## config.mk

```make
export PLATFORM = ihp-sg13g2
export DESIGN_NAME = addsub_seq
export DESIGN_NICKNAME = d
export VERILOG_FILES = /design/src/rtl/addsub_pkg.sv /design/src/rtl/addsub_chunk.sv /design/src/rtl/addsub_seq.sv
export SDC_FILE = /design/constraint.sdc
export NUM_CORES = 1
export LEC_CHECK = 0
export BUFFER_PORTS_ARGS = -buffer_cell sg13g2_buf_2
export CAP_MARGIN = 20
export CORE_ASPECT_RATIO = 0.5
export CORE_MARGIN = 20
export CORE_UTILIZATION = 51
export DETAILED_ROUTE_END_ITERATION = 8
export PLACE_DENSITY = 0.76
export RECOVER_POWER = 100
export SYNTH_ARGS = -nofsm -noshare
export SYNTH_HDL_FRONTEND = slang
export SYNTH_HIERARCHICAL = 1
export SYNTH_SLANG_ARGS = --single-unit
export TNS_END_PERCENT = 100
```

## constraint.sdc

```tcl
create_clock -name clk -period 1.7 [get_ports clk]
set_clock_uncertainty 0.1 [all_clocks]
set_input_delay 0.17 -clock clk [delete_from_list [all_inputs] [get_ports clk]]
set_output_delay 0.17 -clock clk [all_outputs]
set_load 0.01 [all_outputs]
```

## src/rtl/addsub_pkg.sv

```systemverilog
// Shared types and default sizing for the chunked add/subtract unit.
// Top: addsub_seq; optional saturation enabled by macro ADDSUB_SAT_EN.
package addsub_pkg;

  typedef enum logic [1:0] {
    IDLE = 2'd0,
    BUSY = 2'd1,
    DONE = 2'd2
  } state_t;

  localparam int DEF_WIDTH = 32;
  localparam int DEF_CHUNK = 8;

endpackage

```

## src/rtl/addsub_chunk.sv

```systemverilog
// Combinational CHUNK-bit adder slice with carry into and out of its MSB.
// Used once by addsub_seq; the carry into the MSB feeds overflow detection.
module addsub_chunk #(
  parameter int CHUNK = 8
) (
  input  logic [CHUNK-1:0] a,
  input  logic [CHUNK-1:0] b,
  input  logic             cin,
  output logic [CHUNK-1:0] sum,
  output logic             cout,
  output logic             cmsb
);

  logic [CHUNK:0] full;

  always_comb begin
    full = {1'b0, a} + {1'b0, b} + {{CHUNK{1'b0}}, cin};
    sum  = full[CHUNK-1:0];
    cout = full[CHUNK];
    // sum_msb = a ^ b ^ carry_in, so the carry in falls out directly
    cmsb = a[CHUNK-1] ^ b[CHUNK-1] ^ full[CHUNK-1];
  end

endmodule

```

## src/rtl/addsub_seq.sv

```systemverilog
// Multi-cycle two's complement add/subtract, CHUNK bits per clock.
// Define ADDSUB_SAT_EN to add the sat input (signed saturation on overflow).
module addsub_seq
  import addsub_pkg::*;
#(
  parameter int WIDTH = DEF_WIDTH,
  parameter int CHUNK = DEF_CHUNK
) (
  input  logic             clk,
  input  logic             rst,
  input  logic             in_valid,
  output logic             in_ready,
  input  logic [WIDTH-1:0] a,
  input  logic [WIDTH-1:0] b,
  input  logic             sub,
`ifdef ADDSUB_SAT_EN
  input  logic             sat,
`endif
  output logic             out_valid,
  input  logic             out_ready,
  output logic [WIDTH-1:0] ans,
  output logic             cout,
  output logic             v,
  output logic             zero,
  output logic             neg
);

  localparam int NCHUNK = WIDTH / CHUNK;
  localparam int IW = (NCHUNK > 1) ? $clog2(NCHUNK) : 1;
  localparam logic [IW-1:0] LAST = IW'(NCHUNK - 1);

  localparam logic [WIDTH-1:0] SAT_POS =
    {1'b0, {(WIDTH-1){1'b1}}};
  localparam logic [WIDTH-1:0] SAT_NEG =
    {1'b1, {(WIDTH-1){1'b0}}};

  state_t state;
  state_t state_n;

  logic [WIDTH-1:0] a_q;
  logic [WIDTH-1:0] b_q;
  logic [WIDTH-1:0] ans_n;
  logic             sub_q;
  logic             carry;
  logic [IW-1:0]    idx;

  logic [CHUNK-1:0] ca;
  logic [CHUNK-1:0] cb;
  logic [CHUNK-1:0] csum;
  logic             cco;
  logic             cmsb;
  logic             accept;
  logic             last;
  logic             ovf;

`ifdef ADDSUB_SAT_EN
  logic sat_q;
`else
  logic sat_q;
  assign sat_q = 1'b0;
`endif

  assign accept    = (state == IDLE) && in_valid;
  assign last      = (state == BUSY) && (idx == LAST);
  assign in_ready  = (state == IDLE);
  assign out_valid = (state == DONE);
  assign zero      = (ans == '0);
  assign neg       = ans[WIDTH-1];
  assign ovf       = cco ^ cmsb;

  // Select the active chunk; subtraction inverts b and seeds carry = 1
  always_comb begin
    ca = '0;
    cb = '0;
    for (int k = 0; k < NCHUNK; k++) begin
      if (idx == IW'(k)) begin
        ca = a_q[k*CHUNK +: CHUNK];
        cb = b_q[k*CHUNK +: CHUNK];
      end
    end
    cb = cb ^ {CHUNK{sub_q}};
  end

  addsub_chunk #(
    .CHUNK (CHUNK)
  ) u_chunk (
    .a    (ca),
    .b    (cb),
    .cin  (carry),
    .sum  (csum),
    .cout (cco),
    .cmsb (cmsb)
  );

  // Saturation replaces the whole word on the DONE entry edge
  always_comb begin
    ans_n = ans;
    for (int k = 0; k < NCHUNK; k++) begin
      if (idx == IW'(k)) begin
        ans_n[k*CHUNK +: CHUNK] = csum;
      end
    end
    if (last && sat_q && ovf) begin
      ans_n = csum[CHUNK-1] ? SAT_POS : SAT_NEG;
    end
  end

  always_ff @(posedge clk) begin
    if (rst) begin
      state <= IDLE;
    end else begin
      state <= state_n;
    end
  end

  always_comb begin
    state_n = state;
    unique case (state)
      IDLE: if (in_valid) state_n = BUSY;
      BUSY: if (idx == LAST) state_n = DONE;
      DONE: if (out_ready) state_n = IDLE;
      default: state_n = IDLE;
    endcase
  end

  always_ff @(posedge clk) begin
    if (rst) begin
      a_q   <= '0;
      b_q   <= '0;
      sub_q <= 1'b0;
      carry <= 1'b0;
      idx   <= '0;
      ans   <= '0;
      cout  <= 1'b0;
      v     <= 1'b0;
    end else if (accept) begin
      a_q   <= a;
      b_q   <= b;
      sub_q <= sub;
      carry <= sub;
      idx   <= '0;
    end else if (state == BUSY) begin
      ans   <= ans_n;
      carry <= cco;
      idx   <= last ? '0 : idx + 1'b1;
      if (last) begin
        cout <= cco;
        v    <= ovf;
      end
    end
  end

`ifdef ADDSUB_SAT_EN
  always_ff @(posedge clk) begin
    if (rst) begin
      sat_q <= 1'b0;
    end else if (accept) begin
      sat_q <= sat;
    end
  end
`endif

endmodule

```

==> results.json, run 1 <==
{
  "status": "finished, violations left",
  "violations": "max-fanout violations, negative setup slack",
  "hold_ws_ns": 0.142,
  "worst_pin_slew_ns": 0.355,
  "endpoint": "ans[4]$_SDFFE_PP0P_",
  "die-area_um2": 33800,
  "cts_tree": "done",
  "cts_buffer_depth": 2,
  "finalPower_uw": 6420,
  "crit_type": "reg -> reg",
  "vias": 5066,
  "rr_worst_depth": 14,
  "total_leakage_power_uw": 0.413,
  "critPathRequiredTime_ns": 1.77,
  "start_kind": "flop",
  "wl_metal3_um": 9420,
  "combPwrFrac_pct": 12.2,
  "worstPathMaxFanout": 6,
  "rows": 25,
  "core_area_um2": 18900,
  "ys_seq_area_share_pct": 49.6,
  "pwr-share-seq_pct": 54.5,
  "numClockSinks": 104,
  "h-tree-depth": 4,
  "synth_comb_area_leader": "simple AND/OR/NAND/NOR gates",
  "synth.avg_cell_area_um2": 18.2,
  "clk_latency_ns": 0.30,
  "pin_count": 107,
  "dr.pass1.iters": 5,
  "taps": 0,
  "r2r_end": "ans[4]$_SDFFE_PP0P_",
  "gp_congestion": 0.516,
  "first_global_vias": 5204,
  "syn_to_final_growth_pct": 36.6,
  "synth_cell_types": 35,
  "reg2reg_setup_slack_ns": -0.25,
  "drive_above_1_share_pct": 21.8,
  "wire_per_inst_um": 25.1,
  "setup_tns_ns": -6.00,
  "fin_util_pct": 74.2,
  "grt_usage_pct": 9.05,
  "drt-metal2-wl_um": 12800,
  "grt_first_pass_wirelength_um": 35400,
  "remaining_drc_errors": 0,
  "ys_warn_count": 4,
  "min_period_ns": 1.95,
  "cts-root-buf": "buf_8",
  "rsz0062_at_grt": "yes",
  "ir_drop_mv": 11.4,
  "p_per_area_nw_per_um2": 458,
  "synth-compound-area-share_pct": 12.9,
  "fin_nets": 987,
  "antenna_found_initial": 0,
  "antennaDiodeCount": 0,
  "cp-end-kind": "flop",
  "drv_fanout": 1,
  "initial_utilization_pct": 54.3,
  "die-height_um": 140,
  "post-route-period-util_pct": 115,
  "synthSimpleGateAreaFrac_pct": 20.6,
  "muxShareOfSynthArea_pct": 5.93,
  "synthXorXnorAreaFrac_pct": 3.67,
  "vias_per_cell": 5.48,
  "timing.rr.start": "idx[0]$_SDFFE_PP0P_",
  "die_width_um": 241,
  "portBuffers": 106,
  "grt_max_degree": 17,
  "grt-ovfl-total": 0,
  "p_clk_share_pct": 33.3,
  "intPower_uw": 5250,
  "setup_viol": 35,
  "finalWirelength_um": 23200,
  "slew_viol_final": 0,
  "detail-route-antenna-nets": 0,
  "cts_buffers": 17,
  "setup_slack_ns": -0.251,
  "hold_violations": 0,
  "synth_area_um2": 10300,
  "path_clk_slew_ns": 0.03,
  "hp-class": "in -> reg",
  "place_hpwl_um": 16700,
  "critPathArrivalTime_ns": 2.02,
  "synth_seq_cells": 104,
  "crit_start": "idx[0]$_SDFFE_PP0P_",
  "netSwitchingPower_uw": 1170,
  "syn_inst": 565,
  "timing.fmax_mhz": 513,
  "metal4WireLength_um": 1050,
  "slew_headroom_pct": 85.8,
  "p_sw_share_pct": 18.2,
  "first_iter_violations": 317,
  "max-cap-violations": 0
}
[cell families after synthesis]
logic type                after synthesis
and+or+nand+nor                       252
AOI/OAI and AO/OA                     119
DFF                                   104
buffers and inverters                  47
xor gates and xnor gates               26
muxes                                  16
other                                   1
[cell type report]
class	instances	area, um^2
clock buffers	17	749
flip-flops and latches	104	5100
fillers	814	4880
repair buffers	273	2870
multi-input cells	413	4490
tie cells	104	755
inverters	5	27.2
clock inverters	8	43.5
[synth_stat cells, drive strengths merged]
| cell | count | area share (%) |
|---|---|---|
| nand2 | 200 | 16 |
| a21oi | 109 | 12 |
| dfrbpq | 104 | 50 |
| buf | 42 | 7.0 |
| mux4 | 16 | 5.9 |
| nor2 | 13 | 1.0 |
| xnor2 | 13 | 1.8 |
| xor2 | 13 | 1.8 |
| nor3 | 8 | 0.85 |
| nor4 | 8 | 0.85 |
| inv | 5 | 0.26 |
| o21ai | 5 | 0.44 |
| nand2b | 4 | 0.41 |
| nand3b | 4 | 0.49 |
| and2 | 3 | 0.28 |
| nand3 | 3 | 0.26 |
| nor2b | 3 | 0.26 |
| or2 | 3 | 0.28 |
| a221oi | 2 | 0.28 |
| a22oi | 2 | 0.21 |
| nand4 | 2 | 0.21 |
| a21o | 1 | 0.12 |
| or3 | 1 | 0.12 |
| tiehi | 1 | 0.071 |
[cell usage in the layout (no fill, tap or decap), types with 13 or more instances in the layout]
master,n
nand2_1,170
inv_1,13
tiehi,104
dlygate4sd3_1,71
buf_2,78
a21oi_1,53
buf_1,116
mux4_1,16
nand2_2,30
xnor2_1,13
xor2_1,13
dfrbpq_1,103
buf_16,16
a21oi_2,56
[how the worst min path moves through the flow]
stage	slack, ns	cells past startpoint	to	startpoint
after global routing	0.13	3	ans[6]$_SDFFE_PP0P_	rst
after floorplan	0.15	1	idx[1]$_SDFFE_PP0P_	in_valid
after global placement	0.19	2	a_q[21]$_SDFFE_PP0P_	a_q[21]$_SDFFE_PP0P_
final	0.14	3	ans[6]$_SDFFE_PP0P_	rst
after CTS	0.12	3	ans[6]$_SDFFE_PP0P_	rst
after detailed placement	0.19	2	a_q[24]$_SDFFE_PP0P_	a_q[24]$_SDFFE_PP0P_
[sequential cells by signal, indices dropped and copies added (netlist names)]
name,cells
a_q,32
ans,32
b_q,32
idx,2
state,2
carry,1
cout,1
sub_q,1
v,1
[power groups by stage]
stage	sequential [uW]	clock (uW)	combinational [uW]
finish	3500	2140	783
global route	3500	2250	846
CTS	3490	2170	759
detailed placement	3520	0	626
global placement	3520	0	615
floorplan	3510	0	461
[metrics by stage]
step | cell area (um^2) | worst slack [ns] | std cells
floorplan | 11100 | -0.0330 | 668
global placement | 11900 | -0.136 | 808
detailed placement | 11900 | -0.227 | 808
CTS | 14100 | -0.160 | 918
global route | 14000 | -0.364 | 924
finish | 14000 | -0.251 | 924
[metal layers]
metal | global-route usage, % | part of all wire [%] | vias to the layer above
Metal2 | 24.0 | 55 | 2288
Metal3 | 13.4 | 41 | 167
Metal5 | 0 | 0 | -
Metal1 | - | - | 2611
Metal4 | 0.144 | 4.5 | 0
[critical path, cell delays in order (launching register included)]
cell      delay [ns]
dfrbpq_2        0.19
buf_1           0.09
buf_8           0.09
mux4_1          0.22
xor2_1          0.12
buf_2           0.12
a21oi_2         0.04
o21ai_1         0.17
nand2b_1        0.13
a21oi_2         0.11
a21oi_2         0.08
xnor2_1         0.08
buf_2           0.12
nand2_1         0.07
a21oi_1         0.10
[repair_timing]
action,in CTS,in global routing
setup buffers,14,6
hold buffers,71,0
cloned,0,0
pin swaps,19,18
hold endpoints to repair,69,0
setup endpoints to repair,27,39
gates resized for setup,21,27
No activity file was read; power rests on OpenSTA's default activity.
==> inputs of run 2 (changes only) <==
- ABC_AREA: not set -> 1
- PLACE_DENSITY: 0.76 -> 0.77
==> results.json, run 2 <==
{
  "status": "finished, violations left",
  "violations": "max-fanout violations, negative setup slack",
  "regArea_um2": 5100,
  "initial_utilization_pct": 52.8,
  "drv_fanout": 1,
  "gp_congestion": 0.505,
  "timing.rr.start": "idx[0]$_SDFFE_PP0P_",
  "placed_cell_area_um2": 12000,
  "cp_slowest_stage_delay_ns": 0.21,
  "synthDominantCellAreaShare_pct": 52.6,
  "synth_cell_types": 24,
  "grt_max_degree": 17,
  "endpoint": "cout$_SDFFE_PP0P_",
  "ys_seq_area_share_pct": 52.6,
  "crit_start": "idx[0]$_SDFFE_PP0P_",
  "grt_first_pass_wirelength_um": 36800,
  "crit_type": "reg -> reg",
  "setup_slack_ns": -0.355,
  "clk_latency_ns": 0.30,
  "grt_usage_pct": 9.86,
  "first_global_vias": 5536,
  "max-cap-violations": 0,
  "cts-root-buf": "buf_8",
  "nFillCells": 830,
  "rsz0062_at_grt": "yes",
  "remaining_drc_errors": 0,
  "syn_inst": 657,
  "critPathRequiredTime_ns": 1.78,
  "fin_nets": 1112,
  "h-tree-depth": 4,
  "rows": 25,
  "cp.depth": 25,
  "ir_drop_mv": 4.48,
  "rr_worst_depth": 25,
  "die_width_um": 235,
  "synth.top_cells.by_count": "dfrbpq_1 (104), o21ai_1 (99), nor2_1 (94)",
  "setup_viol": 27,
  "synth_seq_cells": 104,
  "syn_to_final_growth_pct": 44.2,
  "crit_top_cell": "nand2_2",
  "layout.cells.non_filler": 1049,
  "reg2reg_setup_slack_ns": -0.36,
  "start_kind": "flop",
  "r2r_end": "cout$_SDFFE_PP0P_",
  "ys_warn_count": 4,
  "p_per_area_nw_per_um2": 475,
  "numClockSinks": 104,
  "vias_per_cell": 5.26,
  "die-height_um": 137,
  "wire_per_inst_um": 23.3,
  "critPathTopFamily": "simple AND/OR/NAND/NOR gates",
  "antennaDiodeCount": 0,
  "timing.fmax_mhz": 487,
  "synth_area_leaders": "dfrbpq_1 (53%), o21ai_1 (9.3%), a21oi_1 (7.9%), nor2_1 (7.0%), inv_1 (5.2%)",
  "antenna_found_initial": 0,
  "crit_buf_inv": 1,
  "slew_viol_final": 0,
  "synth.avg_cell_area_um2": 14.8,
  "synth_area_leader_cell": "dfrbpq_1",
  "drive_above_1_share_pct": 16.5,
  "synth_area_um2": 9690,
  "cp-end-kind": "flop",
  "worstPathMaxFanout": 5,
  "total_leakage_power_uw": 0.373,
  "die-area_um2": 32300,
  "pin_count": 107,
  "post-route-period-util_pct": 121,
  "cts_buffer_depth": 2,
  "cts_buffers": 17,
  "min_period_ns": 2.06,
  "finalWirelength_um": 24500,
  "final_common_cell": "buf_1",
  "layout_common_cells": "buf_1 (151), tiehi (104), dfrbpq_1 (102), o21ai_1 (99), inv_1 (93)",
  "grt-ovfl-total": 0,
  "detail-route-antenna-nets": 0,
  "cts_tree": "done",
  "dpl.cell_count": 950,
  "worst_pin_slew_ns": 0.349,
  "synth.most_common_cell": "dfrbpq_1",
  "place_hpwl_um": 17700,
  "finalInstanceArea_um2": 14000,
  "vias": 5518,
  "taps": 0,
  "hp-class": "in -> reg",
  "core_area_um2": 18400,
  "crit_slowest_cell": "dfrbpq_2",
  "critPathArrivalTime_ns": 2.13,
  "top_regs": "a_q x32, ans x32, b_q x32",
  "dr.pass1.iters": 5,
  "slew_headroom_pct": 86.1,
  "path_clk_slew_ns": 0.03,
  "portBuffers": 106,
  "multi_input_area_um2": 3800,
  "post-place-ws_ns": -0.234,
  "synth_ff_type": "dfrbpq_1",
  "first_iter_violations": 370,
  "hold_violations": 0
}
[run 2: timing repair]
| item | 4_1_cts | 5_1_grt |
|---|---|---|
| resized for setup | 22 | 17 |
| hold buffers | 60 | 1 |
| endpoints found under the setup margin | 20 | 31 |
| pin swaps | 26 | 17 |
| setup buffers | 12 | 10 |
| endpoints found under the hold margin | 62 | 1 |
[run 2: through the flow]
stage          utilization, %  hold WS, ns  setup TNS (ns)  power [uW]
3_5_place_dp             65.4        0.185           -2.68        4350
3_3_place_gp             65.3        0.177           -1.89        4320
6_report                 76.1       0.0104           -6.39        6650
2_1_floorplan               -        0.164          -0.616        4000
4_1_cts                  75.8    0.0000287           -3.27        6610
5_1_grt                  76.1     0.000699           -9.52        6840
[run 2: cell type report]
class / instances / area share, %
Tie cell: 104 / 5.40
Multi-Input combinational cell: 418 / 27.2
Timing Repair Buffer: 302 / 21.4
Clock inverter: 8 / 0.311
Inverter: 96 / 3.91
Clock buffer: 17 / 5.36
Sequential cell: 104 / 36.5
[run 2: logic make-up after synthesis]
| family | count (synthesis) | synth area share, % |
|---|---|---|
| xor gates and xnor gates | 14 | 2.10 |
| and+or+nand+nor | 204 | 16.6 |
| AOI/OAI and AO/OA | 200 | 19.0 |
| DFF | 104 | 52.6 |
| buffers and inverters | 134 | 9.68 |
| other | 1 | 0.0749 |
[run 2: worst min path at each step]
stage | from | end | slack, ns | cells past startpoint
3_5_place_dp | a_q[14]$_SDFFE_PP0P_ | a_q[14]$_SDFFE_PP0P_ | 0.19 | 2
6_report | b[14] | b_q[14]$_SDFFE_PP0P_ | 0.01 | 3
2_1_floorplan | b_q[10]$_SDFFE_PP0P_ | b_q[10]$_SDFFE_PP0P_ | 0.16 | 2
5_1_grt | b[21] | b_q[21]$_SDFFE_PP0P_ | 0.0007 | 3
3_3_place_gp | a_q[24]$_SDFFE_PP0P_ | a_q[24]$_SDFFE_PP0P_ | 0.18 | 2
4_1_cts | a[0] | a_q[0]$_SDFFE_PP0P_ | 0.00003 | 3
[run 2: worst reg2reg max path: cells and delay by family, from the launching register on]
| family | cells | stage delay, ns |
|---|---|---|
| AOI/OAI and AO/OA | 2 | 0.23 |
| buffers and inverters | 1 | 0.10 |
| and+or+nand+nor | 22 | 1.30 |
| DFF | 1 | 0.21 |
[run 2: routing by layer]
| layer | routed length, um | GRT usage (%) | part of all wire (%) |
|---|---|---|---|
| Metal5 | 18 | 0 | 0.074 |
| Metal2 | 13700 | 26.1 | 56 |
| Metal3 | 9700 | 14.5 | 40 |
| Metal4 | 1060 | 0.175 | 4.3 |
[run 2: report_power, final]
| part | internal (uW) | switching (uW) |
|---|---|---|
| sequential | 3500 | 61.0 |
| clock | 1420 | 718 |
| combinational | 420 | 521 |
==> inputs of run 3 (changes only) <==
- SKIP_CTS_REPAIR_TIMING: not set -> 1
==> results.json, run 3 (synthesis results as in run 2) <==
{
  "hp-class": "in -> reg",
  "remaining_drc_errors": 0,
  "taps": 0,
  "hold_violations": 3,
  "wl_metal3_um": 9560,
  "vias_per_cell": 5.15,
  "drv_fanout": 1,
  "fin_nets": 1102,
  "p_clk_share_pct": 32.5,
  "critPathRequiredTime_ns": 1.78,
  "finalInstanceArea_um2": 13800,
  "reg2reg_setup_slack_ns": -0.32,
  "p_per_area_nw_per_um2": 477,
  "crit_type": "reg -> reg",
  "slew_viol_final": 0,
  "numClockSinks": 104,
  "h-tree-depth": 4,
  "cts_buffer_depth": 2,
  "gp_congestion": 0.505,
  "worstPathMaxFanout": 6,
  "cp_slowest_stage_delay_ns": 0.23,
  "post-route-period-util_pct": 119,
  "die-height_um": 137,
  "crit_buf_inv": 0,
  "die_width_um": 235,
  "syn_to_final_growth_pct": 42.4,
  "grt-ovfl-total": 0,
  "max-cap-violations": 0,
  "hold_ws_ns": -0.0128,
  "setup_viol": 23,
  "min_period_ns": 2.02,
  "antenna_found_initial": 0,
  "place_hpwl_um": 17700,
  "p_sw_share_pct": 19.3,
  "grt_first_pass_wirelength_um": 33200,
  "slew_headroom_pct": 86.6,
  "first_global_vias": 5106,
  "ir_drop_mv": 6.68,
  "cts-root-buf": "buf_8",
  "drive_above_1_share_pct": 14.7,
  "timing.fmax_mhz": 496,
  "portBuffers": 106,
  "pwr-share-seq_pct": 54.1,
  "setup_slack_ns": -0.316,
  "setup_tns_ns": -4.18,
  "cp-end-kind": "flop",
  "crit_slowest_cell": "dfrbpq_2",
  "vias": 5352,
  "finalPower_uw": 6590,
  "netSwitchingPower_uw": 1270,
  "cts_buffers": 17,
  "total_leakage_power_uw": 0.377,
  "placed_cell_area_um2": 12000,
  "rsz0062_at_grt": "yes",
  "finalWirelength_um": 23100,
  "critPathArrivalTime_ns": 2.09,
  "grt_usage_pct": 8.87,
  "antennaDiodeCount": 0,
  "die-area_um2": 32300,
  "nFillCells": 853,
  "status": "finished, violations left",
  "wire_per_inst_um": 22.3,
  "final_common_cell": "buf_1",
  "pin_count": 107,
  "worst_pin_slew_ns": 0.336,
  "core_area_um2": 18400,
  "initial_utilization_pct": 52.8,
  "metal4WireLength_um": 668,
  "grt_max_degree": 17,
  "violations": "negative hold slack, max-fanout violations, negative setup slack",
  "dr.pass1.iters": 4,
  "path_clk_slew_ns": 0.03,
  "rows": 25,
  "first_iter_violations": 244,
  "drt-metal2-wl_um": 12900,
  "combPwrFrac_pct": 13.4,
  "clk_latency_ns": 0.30,
  "cts_tree": "done",
  "detail-route-antenna-nets": 0,
  "layout_common_cells": "buf_1 (156), tiehi (104), dfrbpq_1 (102), o21ai_1 (99), inv_1 (93)",
  "intPower_uw": 5320,
  "start_kind": "flop",
  "top_regs": "a_q x32, ans x32, b_q x32",
  "critPathTopFamily": "simple AND/OR/NAND/NOR gates",
  "crit_top_cell": "nand2_2"
}
[run 3: final timing paths]
kind / startpoint / to / cells past startpoint
setup / recovery: idx[1]$_SDFFE_PP0P_ / cout$_SDFFE_PP0P_ / 25
hold / removal: b[0] / b_q[0]$_SDFFE_PP0P_ / 3
setup reg to reg: idx[1]$_SDFFE_PP0P_ / cout$_SDFFE_PP0P_ / 25
hold reg to reg: a_q[22]$_SDFFE_PP0P_ / a_q[22]$_SDFFE_PP0P_ / 2
[run 3: worst reg2reg max path, stage by stage, from the launching register on]
cell	delay, ns
dfrbpq_2	0.23
nand2_2	0.16
nor2_2	0.10
nor2_2	0.06
nand2_2	0.04
nand2_2	0.05
nand2_2	0.05
nor2_2	0.05
o21ai_1	0.11
nand2_1	0.09
nand2_2	0.05
nand2_2	0.05
nand2_2	0.04
nand2_2	0.06
nand2_2	0.05
nand2_2	0.05
nand2_2	0.04
nand2_2	0.05
nand2_2	0.04
nand2_2	0.05
nand2_2	0.05
nand2_2	0.05
nand2_2	0.04
nor2b_2	0.12
a22oi_1	0.08
nor2_1	0.05
[run 3: metal layers]
metal | global-route usage, % | share of wire (%) | vias up
Metal4 | 0.0270 | 2.9 | 0
Metal1 | - | - | 2855
Metal3 | 14.0 | 41 | 109
Metal2 | 22.3 | 56 | 2388
Metal5 | 0 | 0 | -
[run 3: power groups by stage]
stage,Sequential [uW],Clock [uW],Combinational (uW)
finish,3560,2140,886
global route,3570,2240,967
CTS,3560,2170,763
detailed placement,3590,0,757
global placement,3590,0,734
floorplan,3570,0,432
[run 3: cell type report]
type / count / area, um^2 / area share, %
Clock buffer: 17 / 749 / 5.43
Clock inverter: 8 / 43.5 / 0.315
Inverter: 96 / 550 / 3.98
Multi-Input combinational cell: 418 / 3770 / 27.3
Sequential cell: 104 / 5100 / 36.9
Tie cell: 104 / 755 / 5.47
Timing Repair Buffer: 292 / 2840 / 20.6
[run 3: through the flow]
step | util [%] | std cells | hold slack, ns | setup WS, ns
after floorplan | - | 760 | 0.164 | -0.137
after global placement | 65.3 | 949 | 0.177 | -0.182
after detailed placement | 65.4 | 950 | 0.185 | -0.234
after CTS | 69.7 | 975 | -0.0908 | -0.246
after global routing | 75.1 | 1039 | 0.00208 | -0.416
final | 75.1 | 1039 | -0.0128 | -0.316
